This run uses the ASAP7 PDK with modified .lib files. The gates' delay, capacitance and power values were changed, so the results differ from those of the original ASAP7. The other PDK files (.lef, .gds, wire RC) are unchanged.

File: config.mk
export PLATFORM = asap7
export DESIGN_NAME = synapse_scheduler_flat
export DESIGN_NICKNAME = d
export VERILOG_FILES = /design/src/rtl/synapse_scheduler_if.sv /design/src/rtl/synapse_scheduler.sv /design/src/flat_wrapper.sv
export SDC_FILE = /design/constraint.sdc
export NUM_CORES = 1
export LEC_CHECK = 0
export BUFFER_PORTS_ARGS = -buffer_cell BUFx2_ASAP7_75t_R
export CORE_UTILIZATION = 55
export CORNER = WC
export CTS_BUF_LIST = BUFx16f_ASAP7_75t_R
export DETAILED_ROUTE_END_ITERATION = 6
export HOLD_SLACK_MARGIN = 8.0
export MAX_ROUTING_LAYER = M5
export PLACE_DENSITY_LB_ADDON = 0.12
export SLEW_MARGIN = 15
export SYNTH_ARGS = -nofsm -noshare
export SYNTH_HDL_FRONTEND = slang
export SYNTH_SLANG_ARGS = --single-unit
export WC_NLDM_LIB_FILES = /design/modified/asap7sc7p5t_AO_RVT_SS_nldm_211120.lib /design/modified/asap7sc7p5t_INVBUF_RVT_SS_nldm_220122.lib /design/modified/asap7sc7p5t_OA_RVT_SS_nldm_211120.lib /design/modified/asap7sc7p5t_SIMPLE_RVT_SS_nldm_211120.lib /design/modified/asap7sc7p5t_SEQ_RVT_SS_nldm_220123.lib
File: constraint.sdc
# times in ps, capacitances in fF
create_clock -name clk -period 445 [get_ports clk]
set_clock_uncertainty 20 [all_clocks]
set_input_delay 0 -clock clk [delete_from_list [all_inputs] [get_ports clk]]
set_output_delay 0 -clock clk [all_outputs]
set_load 5 [all_outputs]
File: src/rtl/synapse_scheduler_if.sv
// Event handshake from the synapse scheduler to the shared dendrite update unit.
// The master side presents one synapse index at a time; the slave side accepts it.
interface synapse_scheduler_if #(
  parameter int S = 16
) ();
  localparam int SW = $clog2(S);

  logic          ev_valid;
  logic [SW-1:0] ev_syn;
  logic          ev_ready;

  modport master (output ev_valid, output ev_syn, input ev_ready);
  modport slave  (input ev_valid, input ev_syn, output ev_ready);
endinterface

File: src/rtl/synapse_scheduler.sv
// Time-step sequencer: keeps a T-deep spike history and a writable S-entry
// connection table, and serialises one event per active synapse on every tick.
module synapse_scheduler #(
  parameter int T = 4,
  parameter int N = 8,
  parameter int S = 16
) (
  input  logic                 clk,
  input  logic                 reset,
  input  logic                 tick,
  input  logic [N-1:0]         spike_now,
  input  logic                 cfg_we,
  input  logic [$clog2(S)-1:0] cfg_addr,
  input  logic [$clog2(N)-1:0] cfg_src,
  input  logic [$clog2(T)-1:0] cfg_delay,
  output logic                 cfg_ready,
  output logic                 busy,
  output logic                 step_done,
  output logic                 overrun,
  synapse_scheduler_if.master  ev
);
  localparam int TW = $clog2(T);
  localparam int NW = $clog2(N);
  localparam int SW = $clog2(S);
  localparam logic [SW-1:0] LAST_IDX = SW'(S - 1);

  typedef enum logic [1:0] {
    ST_IDLE = 2'd0,
    ST_SCAN = 2'd1,
    ST_DONE = 2'd2
  } state_e;

  state_e        state_q, state_d;
  logic [SW-1:0] j_q, j_d;
  logic [N-1:0]  hist_q [T];
  logic [NW-1:0] src_q  [S];
  logic [TW-1:0] dly_q  [S];
  logic          overrun_q;

  logic          cur_active_s;
  logic          tick_accept_s;
  logic          cfg_write_s;
  logic          ev_valid_s;

  // Out-of-range source or tap is stored as written but never reads as active.
  always_comb begin
    cur_active_s = 1'b0;
    if ((int'(dly_q[j_q]) < T) && (int'(src_q[j_q]) < N)) begin
      cur_active_s = hist_q[dly_q[j_q]][src_q[j_q]];
    end else begin
      cur_active_s = 1'b0;
    end
  end

  // Next-state logic; a presented event holds the index until ev_ready.
  always_comb begin
    state_d       = state_q;
    j_d           = j_q;
    tick_accept_s = 1'b0;
    case (state_q)
      ST_IDLE: begin
        if (tick) begin
          tick_accept_s = 1'b1;
          j_d           = SW'(0);
          state_d       = ST_SCAN;
        end else begin
          state_d = ST_IDLE;
        end
      end
      ST_SCAN: begin
        if (cur_active_s && !ev.ev_ready) begin
          state_d = ST_SCAN;
        end else if (j_q == LAST_IDX) begin
          state_d = ST_DONE;
        end else begin
          j_d = j_q + SW'(1);
        end
      end
      ST_DONE: begin
        state_d = ST_IDLE;
      end
      default: begin
        state_d = ST_IDLE;
        j_d     = SW'(0);
      end
    endcase
  end

  // Outputs are decoded from registered state only, never from ev_ready.
  assign ev_valid_s  = (state_q == ST_SCAN) && cur_active_s;
  assign ev.ev_valid = ev_valid_s;
  assign ev.ev_syn   = ev_valid_s ? j_q : SW'(0);
  assign busy        = (state_q != ST_IDLE);
  assign cfg_ready   = (state_q == ST_IDLE);
  assign step_done   = (state_q == ST_DONE);
  assign overrun     = overrun_q;
  assign cfg_write_s = cfg_we && (state_q == ST_IDLE);

  // State, history, table and sticky overrun; reset clears everything.
  always_ff @(posedge clk) begin
    if (reset) begin
      state_q   <= ST_IDLE;
      j_q       <= SW'(0);
      overrun_q <= 1'b0;
      for (int k = 0; k < T; k++) begin
        hist_q[k] <= N'(0);
      end
      for (int s = 0; s < S; s++) begin
        src_q[s] <= NW'(0);
        dly_q[s] <= TW'(0);
      end
    end else begin
      state_q <= state_d;
      j_q     <= j_d;
      if (tick && (state_q != ST_IDLE)) begin
        overrun_q <= 1'b1;
      end
      if (tick_accept_s) begin
        for (int k = T - 1; k > 0; k--) begin
          hist_q[k] <= hist_q[k-1];
        end
        hist_q[0] <= spike_now;
      end
      if (cfg_write_s) begin
        src_q[cfg_addr] <= cfg_src;
        dly_q[cfg_addr] <= cfg_delay;
      end
    end
  end
endmodule

File: src/flat_wrapper.sv
// flat-port wrapper written by rule: the top's interface ports become plain ports
module synapse_scheduler_flat 
#(
  parameter int T = 4,
  parameter int N = 8,
  parameter int S = 16
)
  (clk, reset, tick, spike_now, cfg_we, cfg_addr, cfg_src, cfg_delay, cfg_ready, busy, step_done, overrun, ev_ev_valid, ev_ev_syn, ev_ev_ready);
  synapse_scheduler_if #(.S(S)) ev_i ();
  input  logic clk;
  input  logic reset;
  input  logic tick;
  input  logic [N-1:0] spike_now;
  input  logic cfg_we;
  input  logic [$clog2(S)-1:0] cfg_addr;
  input  logic [$clog2(N)-1:0] cfg_src;
  input  logic [$clog2(T)-1:0] cfg_delay;
  output logic cfg_ready;
  output logic busy;
  output logic step_done;
  output logic overrun;
  output wire logic [$bits(ev_i.ev_valid)-1:0] ev_ev_valid;
  output wire logic [$bits(ev_i.ev_syn)-1:0] ev_ev_syn;
  input wire logic [$bits(ev_i.ev_ready)-1:0] ev_ev_ready;
  assign ev_ev_valid = ev_i.ev_valid;
  assign ev_ev_syn = ev_i.ev_syn;
  assign ev_i.ev_ready = ev_ev_ready;
  synapse_scheduler #(.T(T), .N(N), .S(S)) u_core (.clk(clk), .reset(reset), .tick(tick), .spike_now(spike_now), .cfg_we(cfg_we), .cfg_addr(cfg_addr), .cfg_src(cfg_src), .cfg_delay(cfg_delay), .cfg_ready(cfg_ready), .busy(busy), .step_done(step_done), .overrun(overrun), .ev(ev_i));
endmodule
File: asap7_excerpts/config.mk
# Some lines of asap7/config.mk
# A value set with ?= is a default, which the design's own settings replace.
export DONT_USE_CELLS          = *x1p*_ASAP7* *xp*_ASAP7*
export DONT_USE_CELLS          += SDF* ICG*
export IO_PLACER_H             ?= M4
export IO_PLACER_V             ?= M5
export PLACE_DENSITY ?= 0.60
export MIN_ROUTING_LAYER       ?= M2
export MIN_CLK_ROUTING_LAYER   ?= M4
export MAX_ROUTING_LAYER       ?= M7
File: asap7_excerpts/tech.lef
# Some lines of asap7/lef/asap7_tech_1x_201209.lef
LAYER M2
  TYPE ROUTING ;
  DIRECTION HORIZONTAL ;
  WIDTH 0.018 ;
  PITCH 0.045 0.036 ;
END M2
LAYER M3
  TYPE ROUTING ;
  DIRECTION VERTICAL ;
  PITCH 0.036 ;
  WIDTH 0.018 ;
END M3
LAYER M4
  TYPE ROUTING ;
  DIRECTION HORIZONTAL ;
  PITCH 0.048 ;
  WIDTH 0.024 ;
END M4
LAYER M5
  TYPE ROUTING ;
  DIRECTION VERTICAL ;
  PITCH 0.048 ;
  WIDTH 0.024 ;
END M5
LAYER M6
  TYPE ROUTING ;
  DIRECTION HORIZONTAL ;
  PITCH 0.064 ;
  WIDTH 0.032 ;
END M6
LAYER M7
  TYPE ROUTING ;
  DIRECTION VERTICAL ;
  PITCH 0.064 ;
  WIDTH 0.032 ;
  TYPE ROUTING ;
  DIRECTION VERTICAL ;
END M7
# Some lines of asap7/lef/asap7sc7p5t_28_R_1x_220121a.lef
SITE asap7sc7p5t
  CLASS CORE ;
  SIZE 0.054 BY 0.270 ;
END asap7sc7p5t
File: asap7_excerpts/setRC.tcl
# Some lines of asap7/setRC.tcl
# Resistance in kohm and capacitance in fF, per um of wire. Final timing uses extracted values instead.
set_layer_rc -layer M2 -resistance 4.62311E-02 -capacitance 1.84542E-01
set_layer_rc -layer M3 -resistance 3.63251E-02 -capacitance 1.53955E-01
set_layer_rc -layer M4 -resistance 2.03083E-02 -capacitance 1.89434E-01
set_layer_rc -layer M5 -resistance 1.93005E-02 -capacitance 1.71593E-01
set_layer_rc -layer M6 -resistance 1.18619E-02 -capacitance 1.76146E-01
set_layer_rc -layer M7 -resistance 1.25311E-02 -capacitance 1.47030E-01
set_wire_rc -signal -resistance 3.23151E-02 -capacitance 1.73323E-01
set_wire_rc -clock -resistance 5.13971E-02 -capacitance 1.44549E-01
File: asap7_excerpts/modified/cells.lib
/* Modified .lib (not the original ASAP7 values) */
/* Excerpt of the modified library that the flow read. It holds, for a selection of cell families,
   the type with the most total area after synthesis. Some cells of the worst setup path after
   layout are included. Delay tables are given for some arcs of that path, cut to the rows and
   columns near its slews and loads. Of an arc's conditions, only those that set its delay on the
   path are kept. Further tables are examples, with their first few index points only. All files
   have the units and conditions of the first. Other cells, attributes and tables are omitted. */
/* /design/modified/asap7sc7p5t_AO_RVT_SS_nldm_211120.lib (modified) */
library (asap7sc7p5t_AO_RVT_SS_nldm_211120) {
  delay_model : table_lookup;
  capacitive_load_unit (1,ff);
  leakage_power_unit : "1pW";
  time_unit : "1ps";
  voltage_unit : "1V";
  nom_voltage : 0.63;
  lu_table_template (delay_template_7x7_x1) {
    variable_1 : input_net_transition;
    variable_2 : total_output_net_capacitance;
  }
  cell (AO21x1_ASAP7_75t_R) {
    area : 0.08748;
    leakage_power () {
      value : 3653.86;
    }
    pin (Y) {
      direction : output;
      function : "(A1 * A2) + (B)";
      timing () {
        related_pin : "B";
        timing_sense : positive_unate;
        timing_type : combinational;
        when : "(!A1 * A2)";
        cell_fall (delay_template_7x7_x1) {
          index_1 ("5, 10");
          index_2 ("0.72, 1.44");
          values ( \
            "25.661, 29.4613", \
            "26.6963, 30.486" \
          );
        }
      }
    }
    pin (A1) {
      direction : input;
      capacitance : 0.39617;
    }
    pin (A2) {
      direction : input;
      capacitance : 0.406754;
    }
    pin (B) {
      direction : input;
      capacitance : 0.407439;
    }
  }
}
/* /design/modified/asap7sc7p5t_INVBUF_RVT_SS_nldm_220122.lib (modified) */
library (asap7sc7p5t_INVBUF_RVT_SS_nldm_211120) {
  lu_table_template (delay_template_7x7_x1) {
    variable_1 : input_net_transition;
    variable_2 : total_output_net_capacitance;
  }
  power_lut_template (power_template_7x7_x1) {
    variable_1 : input_transition_time;
    variable_2 : total_output_net_capacitance;
  }
  cell (BUFx2_ASAP7_75t_R) {
    area : 0.0729;
    leakage_power () {
      value : 3300.33;
    }
    pin (Y) {
      direction : output;
      function : "A";
      internal_power () {
        related_pin : "A";
        rise_power (power_template_7x7_x1) {
          index_1 ("5, 10, 20");
          index_2 ("1.44, 2.88, 5.76");
          values ( \
            "0.236896, 0.247686, 0.25613", \
            "0.233621, 0.244049, 0.252583", \
            "0.226415, 0.235252, 0.244262" \
          );
        }
      }
    }
    pin (A) {
      direction : input;
      capacitance : 0.511565;
    }
  }
  cell (BUFx6f_ASAP7_75t_R) {
    area : 0.1458;
    pin (Y) {
      direction : output;
      function : "A";
      timing () {
        related_pin : "A";
        timing_sense : positive_unate;
        timing_type : combinational;
        cell_fall (delay_template_7x7_x1) {
          index_1 ("20, 40");
          index_2 ("5.76, 11.52");
          values ( \
            "20.2813, 23.838", \
            "24.6306, 28.1687" \
          );
        }
      }
    }
    pin (A) {
      direction : input;
      capacitance : 1.13043;
    }
  }
  cell (INVx1_ASAP7_75t_R) {
    area : 0.04374;
    leakage_power () {
      value : 1018.31;
    }
    pin (Y) {
      direction : output;
      function : "!A";
      timing () {
        related_pin : "A";
        timing_sense : negative_unate;
        timing_type : combinational;
        cell_rise (delay_template_7x7_x1) {
          index_1 ("5, 10");
          index_2 ("0.72, 1.44");
          values ( \
            "5.66354, 8.33528", \
            "6.67213, 9.36231" \
          );
        }
      }
    }
    pin (A) {
      direction : input;
      capacitance : 0.44565;
    }
  }
}
/* /design/modified/asap7sc7p5t_OA_RVT_SS_nldm_211120.lib (modified) */
library (asap7sc7p5t_OA_RVT_SS_nldm_211120) {
  lu_table_template (delay_template_7x7_x1) {
    variable_1 : input_net_transition;
    variable_2 : total_output_net_capacitance;
  }
  power_lut_template (power_template_7x7_x1) {
    variable_1 : input_transition_time;
    variable_2 : total_output_net_capacitance;
  }
  cell (OA21x2_ASAP7_75t_R) {
    area : 0.10206;
    leakage_power () {
      value : 4142.83;
    }
    pin (Y) {
      direction : output;
      function : "(A1 * B) + (A2 * B)";
      internal_power () {
        related_pin : "B";
        when : "(!A1 * A2)";
        rise_power (power_template_7x7_x1) {
          index_1 ("5, 10, 20");
          index_2 ("1.44, 2.88, 5.76");
          values ( \
            "0.161055, 0.16813, 0.174722", \
            "0.158802, 0.165628, 0.172333", \
            "0.154996, 0.161177, 0.167873" \
          );
        }
      }
    }
    pin (A1) {
      direction : input;
      capacitance : 0.518135;
    }
    pin (A2) {
      direction : input;
      capacitance : 0.548353;
    }
    pin (B) {
      direction : input;
      capacitance : 0.536924;
    }
  }
  cell (OA222x2_ASAP7_75t_R) {
    area : 0.17496;
    pin (Y) {
      direction : output;
      function : "(A1 * B1 * C1) + (A1 * B1 * C2) + (A1 * B2 * C1) + (A1 * B2 * C2) + (A2 * B1 * C1) + (A2 * B1 * C2) + (A2 * B2 * C1) + (A2 * B2 * C2)";
      timing () {
        related_pin : "C2";
        timing_sense : positive_unate;
        timing_type : combinational;
        when : "(!A1 * A2 * !B1 * B2 * !C1)";
        cell_fall (delay_template_7x7_x1) {
          index_1 ("10, 20, 40");
          index_2 ("1.44, 2.88");
          values ( \
            "35.7921, 40.2985", \
            "37.5339, 42.0484", \
            "41.0976, 45.5995" \
          );
        }
      }
    }
    pin (A1) {
      direction : input;
      capacitance : 0.553175;
    }
    pin (A2) {
      direction : input;
      capacitance : 0.508645;
    }
    pin (B1) {
      direction : input;
      capacitance : 0.507996;
    }
    pin (B2) {
      direction : input;
      capacitance : 0.464241;
    }
    pin (C1) {
      direction : input;
      capacitance : 0.51149;
    }
    pin (C2) {
      direction : input;
      capacitance : 0.481111;
    }
  }
}
/* /design/modified/asap7sc7p5t_SIMPLE_RVT_SS_nldm_211120.lib (modified) */
library (asap7sc7p5t_SIMPLE_RVT_SS_nldm_211120) {
  lu_table_template (delay_template_7x7_x1) {
    variable_1 : input_net_transition;
    variable_2 : total_output_net_capacitance;
  }
  cell (AND2x2_ASAP7_75t_R) {
    area : 0.08748;
    leakage_power () {
      value : 2958.58;
    }
    pin (Y) {
      direction : output;
      function : "(A * B)";
    }
    pin (A) {
      direction : input;
      capacitance : 0.344572;
    }
    pin (B) {
      direction : input;
      capacitance : 0.377599;
    }
  }
  cell (AND3x1_ASAP7_75t_R) {
    area : 0.08748;
    pin (Y) {
      direction : output;
      function : "(A * B * C)";
      timing () {
        related_pin : "C";
        timing_sense : positive_unate;
        timing_type : combinational;
        cell_fall (delay_template_7x7_x1) {
          index_1 ("10, 20");
          index_2 ("0.72, 1.44");
          values ( \
            "23.198, 27.1455", \
            "26.7311, 30.6727" \
          );
        }
      }
    }
    pin (A) {
      direction : input;
      capacitance : 0.422474;
    }
    pin (B) {
      direction : input;
      capacitance : 0.393572;
    }
    pin (C) {
      direction : input;
      capacitance : 0.392964;
    }
  }
  cell (NAND2x1_ASAP7_75t_R) {
    area : 0.08748;
    leakage_power () {
      value : 1499.25;
    }
    pin (Y) {
      direction : output;
      function : "(!A) + (!B)";
      timing () {
        related_pin : "A";
        timing_sense : negative_unate;
        timing_type : combinational;
        cell_rise (delay_template_7x7_x1) {
          index_1 ("5, 10, 20");
          index_2 ("0.72, 1.44");
          values ( \
            "11.4731, 15.1111", \
            "12.7333, 16.4025", \
            "15.4449, 19.0918" \
          );
        }
      }
    }
    pin (A) {
      direction : input;
      capacitance : 0.656678;
    }
    pin (B) {
      direction : input;
      capacitance : 0.656355;
    }
  }
  cell (NOR2x1_ASAP7_75t_R) {
    area : 0.08748;
    leakage_power () {
      value : 1568.93;
    }
    pin (Y) {
      direction : output;
      function : "(!A * !B)";
    }
    pin (A) {
      direction : input;
      capacitance : 0.723958;
    }
    pin (B) {
      direction : input;
      capacitance : 0.735854;
    }
  }
  cell (NOR2x2_ASAP7_75t_R) {
    area : 0.1458;
    pin (Y) {
      direction : output;
      function : "(!A * !B)";
      timing () {
        related_pin : "B";
        timing_sense : negative_unate;
        timing_type : combinational;
        cell_rise (delay_template_7x7_x1) {
          index_1 ("10, 20, 40");
          index_2 ("1.44, 2.88");
          values ( \
            "8.53963, 11.5226", \
            "10.3404, 13.3178", \
            "12.8605, 16.7876" \
          );
        }
      }
    }
    pin (A) {
      direction : input;
      capacitance : 1.3938;
    }
    pin (B) {
      direction : input;
      capacitance : 1.48396;
    }
  }
  cell (OR3x1_ASAP7_75t_R) {
    area : 0.08748;
    leakage_power () {
      value : 1490.16;
    }
    pin (Y) {
      direction : output;
      function : "(A) + (B) + (C)";
      timing () {
        related_pin : "A";
        timing_sense : positive_unate;
        timing_type : combinational;
        cell_fall (delay_template_7x7_x1) {
          index_1 ("5, 10, 20, 40");
          index_2 ("1.44, 2.88");
          values ( \
            "34.3385, 41.1152", \
            "34.9043, 41.6796", \
            "36.5638, 43.329", \
            "40.6958, 47.465" \
          );
        }
      }
    }
    pin (A) {
      direction : input;
      capacitance : 0.384425;
    }
    pin (B) {
      direction : input;
      capacitance : 0.357632;
    }
    pin (C) {
      direction : input;
      capacitance : 0.357997;
    }
  }
}
/* /design/modified/asap7sc7p5t_SEQ_RVT_SS_nldm_220123.lib (modified) */
library (asap7sc7p5t_SEQ_RVT_SS_nldm_220123) {
  lu_table_template (delay_template_7x7) {
    variable_1 : input_net_transition;
    variable_2 : total_output_net_capacitance;
  }
  power_lut_template (passive_power_template_7x1) {
    variable_1 : input_transition_time;
  }
  cell (DFFHQNx1_ASAP7_75t_R) {
    area : 0.2916;
    leakage_power () {
      value : 3620.48;
    }
    pin (QN) {
      direction : output;
      function : "IQN";
      timing () {
        related_pin : "CLK";
        timing_sense : non_unate;
        timing_type : rising_edge;
        cell_fall (delay_template_7x7) {
          index_1 ("5, 10");
          index_2 ("0.72, 1.44, 2.88");
          values ( \
            "56.5335, 63.3462, 74.0701", \
            "58.0201, 64.8293, 75.5639" \
          );
        }
      }
    }
    pin (CLK) {
      direction : input;
      capacitance : 0.473436;
      internal_power () {
        when : "(!D * !QN)";
        fall_power (passive_power_template_7x1) {
          index_1 ("5, 10, 20");
          values ( \
            "0.753674, 0.750162, 0.74332" \
          );
        }
      }
    }
    pin (D) {
      direction : input;
      capacitance : 0.55621;
    }
    ff (IQN,IQNN) {
      clocked_on : "CLK";
      next_state : "!D";
    }
  }
}
Results with the modified .lib:
## Cells and area after synthesis, for the excerpt's cell types

Cells by type:

| cell | count | total area (um2) |
|---|---|---|
| DFFHQNx1 | 123 | 35.867 |
| OA21x2 | 76 | 7.757 |
| BUFx2 | 72 | 5.249 |
| AO21x1 | 57 | 4.986 |
| NAND2x1 | 51 | 4.461 |
| OR3x1 | 45 | 3.937 |
| INVx1 | 67 | 2.931 |
| NOR2x1 | 24 | 2.100 |
| AND2x2 | 20 | 1.750 |
| AND3x1 | 17 | 1.487 |
| OA222x2 | 4 | 0.700 |
| BUFx6f | 2 | 0.292 |
| other types (20) | 165 | 21.054 |
| total | 723 | 92.568 |

## Worst setup path after layout, arc by arc

Extracted parasitics: loads include the wires, and delays are computed at the effective capacitance, not at the whole load.

- Path type: register -> output
- Launch clock arrival: 48.3 ps

Arcs:

| cell | pins | transitions | wire delay to the input (ps) | input slew (ps) | output load (fF) | cell delay (ps) | output arrival (ps) |
|---|---|---|---|---|---|---|---|
| DFFHQNx1 | CLK->QN | rise->fall | 0.0 | 9.3 | 0.67 | 57.3 | 105.6 |
| BUFx3 | A->Y | fall->fall | 0.1 | 23.9 | 5.14 | 24.3 | 130.0 |
| BUFx3 | A->Y | fall->fall | 0.9 | 16.6 | 3.67 | 21.1 | 152.0 |
| AND2x4 | B->Y | fall->fall | 0.3 | 12.8 | 0.57 | 25.3 | 177.6 |
| AO21x1 | B->Y | fall->fall | 0.0 | 9.4 | 0.46 | 25.2 | 202.9 |
| AO22x1 | B1->Y | fall->fall | 0.0 | 10.4 | 0.60 | 31.0 | 233.9 |
| OR4x1 | C->Y | fall->fall | 0.1 | 13.2 | 1.44 | 47.7 | 281.7 |
| AND2x2 | B->Y | fall->fall | 0.2 | 22.5 | 0.87 | 31.8 | 313.6 |
| OR3x1 | A->Y | fall->fall | 0.0 | 12.1 | 1.49 | 35.4 | 349.1 |
| OA222x2 | C2->Y | fall->fall | 0.2 | 20.1 | 1.06 | 36.4 | 385.6 |
| AND3x1 | C->Y | fall->fall | 0.1 | 13.6 | 1.00 | 26.0 | 411.7 |
| OR3x1 | B->Y | fall->fall | 0.1 | 14.8 | 1.61 | 38.2 | 450.0 |
| BUFx6f | A->Y | fall->fall | 0.2 | 21.2 | 7.87 | 21.6 | 471.8 |
| NOR2x2 | B->Y | fall->rise | 0.5 | 13.5 | 1.33 | 8.9 | 481.2 |
| BUFx6f | A->Y | rise->rise | 0.1 | 14.6 | 5.14 | 16.9 | 498.2 |

- Arrival: 498.7 ps
- Data required time: 425.0 ps
- Setup slack: -73.7 ps

Results with the modified .lib:
==> key figures <==
Timing
  • RSZ-0062 raised after global routing: yes
  • Relative slew slack: 20.79%
  • Worst setup slack after layout: -73.73 ps
  • Minimum clock period: 518.7 ps
  • Final Hold Viols: 0
  • Slew @ Worst Pin: 253.5 ps
  • Final worst-path cycle share: 116.6%
  • Final Max Slew Viols: 0
  • Fmax: 1928 MHz
  • Finish-stage setup viols: 15

Power and ir drop
  • Switching part of the total power: 15.99%
  • VDD IR-drop max: 4648 µV
  • Net Switching: 0.1703 mW
  • P_int: 0.8922 mW
  • Logic pwr share: 11.3%
  • Sequential Power Share: 43.1%
  • LEAKAGE: 2588 nW
  • P per Cell Area: 9667 nW/µm²
  • Clock share of power: 45.6%

Global route
  • Total GRT Usage: 13.70%
  • Largest net degree at the start of global routing: 72
  • Vias in the first global route: 6226
  • Global route total overflow: 0
  • First-pass GRT wire length: 3.053 mm

Run
  • Max Cap Violations: 0

Synth
  • Cell Area, Synth: 92.57 µm²
  • Register area share after synthesis: 38.75%
  • Ys flop type: DFFHQNx1
  • Async S/R FF share, synth: 0%
  • Synthesized instance count: 723
  • Synth top area cells: DFFHQNx1 (39%), OA21x2 (8.4%), OAI21x1 (7.1%)
  • Synthesized Nets: 745
  • Yosys top cell area share: 38.75%
  • Unique masters post-synth: 32
  • Top cells by count, synth: DFFHQNx1 (123), OA21x2 (76), BUFx2 (72)
  • Avg Synthesized Cell Area: 0.1280 µm²
  • Area leader, netlist: DFFHQNx1
  • Synth Register Bits: 123
  • Yosys warns: 1
  • Most frequent cell after synthesis: DFFHQNx1

Critical path
  • Worst setup EP type: output pin
  • CP Max Fanout: 5
  • Reg-to-reg slack, setup: -47 ps
  • Worst endpoint required time: 425 ps
  • Critical Path AT: 499 ps
  • Reg2Reg Depth: 15
  • WS Path Type: reg2out
  • Crit path launch type: register

Placed design
  • DP Wirelength: 1.297 mm
  • IO Port Bufs: 30
  • Gp weighted congestion: 0.6080
  • Placed Cells: 817

Finish
  • Fin cells: 927
  • Utilization after layout: 67.27%
  • Layout cell share with drive strength beyond 1: 41.66%
  • Register Area: 35.87 µm²
  • N_diodes: 0
  • Layout filler cell count: 844
  • Area of the multi-input gates: 48.70 µm²
  • Area grow syn2layout: 19.01%
  • Layout Nets: 843

Hold path
  • Hold Startpoint: cfg_src[2]
  • Hold crit path type: in2reg
  • Hold Path Depth: 4

Floorplan
  • Die height: 14.97 µm
  • DIE AREA: 224.2 µm²
  • Core box area: 163.8 µm²
  • Die W: 14.97 µm
  • Starting Density: 56.52%
  • Rows: 47
  • I/O pin total: 31

Routing
  • Top routing layer in use: M5
  • DR iter-0 viols: 192
  • Routed WL per cell: 2.050 µm
  • DR DRC count: 0
  • Vias: 6641
  • TritonRoute pass-1 iters: 3
  • Via-per-instance ratio: 7.164
  • Final ANT Viol Nets: 0
  • WL M4: 111 µm
  • Wire length on M3: 1.042 mm
  • Detailed Route WL: 1.900 mm
  • M2 Wirelength: 711 µm

Clock network
  • CTS tree: done
  • CTS buffer count: 17
  • Clock H-tree levels: 4
  • Root Buffer Master: BUFx16f
  • CTS Buffer Depth: 2
  • Clk sinks: 123
  • Skew-Pair Late Insertion Delay: 51 ps
  • Reg clk slew, reported paths: 10 ps

Run status
  • Outcome: finished, violations left
  • Failing checks: negative setup slack
-- per-stage QoR --
| stage | cell area [µm²] | hold slack [ps] | TNS (ps) | power, mW | setup WS (ps) |
|---|---|---|---|---|---|
| 2_1_floorplan | 93.22 | -9.402 | -349.3 | 0.5484 | -40.92 |
| 3_3_place_gp | 96.77 | 5.877 | -501.5 | 0.5631 | -40.87 |
| 3_5_place_dp | 96.77 | 6.197 | -600.8 | 0.5642 | -50.01 |
| 4_1_cts | 109.7 | 8.048 | -641.3 | 1.065 | -72.34 |
| 5_1_grt | 110.2 | 8.767 | -991.6 | 1.080 | -90.20 |
| 6_report | 110.2 | 8.646 | -779.6 | 1.065 | -73.73 |
-- kinds of logic (layout without fill, tap and decap cells) --
logic type      count (synthesis)  after routing  synth area share [%]
buf+inv                       145            255                 9.529
simple gates                  173            173                 16.82
flops                         123            123                 38.75
compound gates                282            282                 34.90
-- power groups by stage --
| stage | logic, mW | clock network (mW) | registers, mW |
|---|---|---|---|
| 6_report | 0.120 | 0.486 | 0.459 |
| 2_1_floorplan | 0.0832 | 0 | 0.465 |
| 5_1_grt | 0.124 | 0.497 | 0.459 |
| 3_5_place_dp | 0.0986 | 0 | 0.466 |
| 4_1_cts | 0.118 | 0.489 | 0.459 |
| 3_3_place_gp | 0.0976 | 0 | 0.466 |
-- cell usage in the layout, fill, tap and decap left out, drive strengths merged --
master,count
INV,81
NAND3,1
OA222,4
DFFHQN,123
AND2,22
AOI211,2
AO22,6
NOR2,24
AOI221,2
AND4,1
OR5,1
AO211,1
OA31,4
AOI22,4
OAI22,24
NOR3,2
NAND2,51
OA33,8
AO21,57
OAI21,56
OR2,5
AO32,11
AND3,17
OR4,4
OA211,25
BUF,174
OR3,45
AOI21,2
OA21,76
-- worst paths after layout --
path                    endpoint
max                 ev_ev_syn[2]
max reg2reg             register
min           u_core.src_q[9][2]
min reg2reg  u_core.hist_q[3][0]
-- what timing repair did --
item	4_1_cts	5_1_grt
setup buffers	6	2
pin swaps	10	18
endpoints found under the setup margin	15	15
gates resized for setup	40	4
endpoints found under the hold margin	108	1
gates cloned	4	1
hold buffers	65	1
-- flip-flops by register name, indices dropped and copies added (netlist names), named ones only --
name / flops
u_core.overrun: 1
u_core.state_q: 2
u_core.dly_q: 32
u_core.src_q: 48
u_core.hist_q: 32
u_core.j_q: 4
-- layout make-up --
class / count / area share, %
inverters: 67 / 2.740
clock buffers: 17 / 4.950
flip-flops and latches: 123 / 32.56
well taps: 94 / 2.488
clock inverters: 14 / 0.9000
repair buffers: 157 / 12.16
multi-input cells: 455 / 44.20
-- worst max-delay path, cell delays in order, from the launching register on --
cell	delay (ps)
DFFHQNx1	57
BUFx3	24
BUFx3	21
AND2x4	25
AO21x1	25
AO22x1	31
OR4x1	48
AND2x2	32
OR3x1	35
OA222x2	36
AND3x1	26
OR3x1	38
BUFx6f	22
NOR2x2	9
BUFx6f	17
-- metal layers --
metal	vias to the layer above	track usage [%]
M7	-	-
M6	0	-
M5	0	2.436
M4	35	2.726
M3	272	23.10
M2	3618	22.48
M1	2716	-
Note: power is estimated with default switching activity, not from simulation.
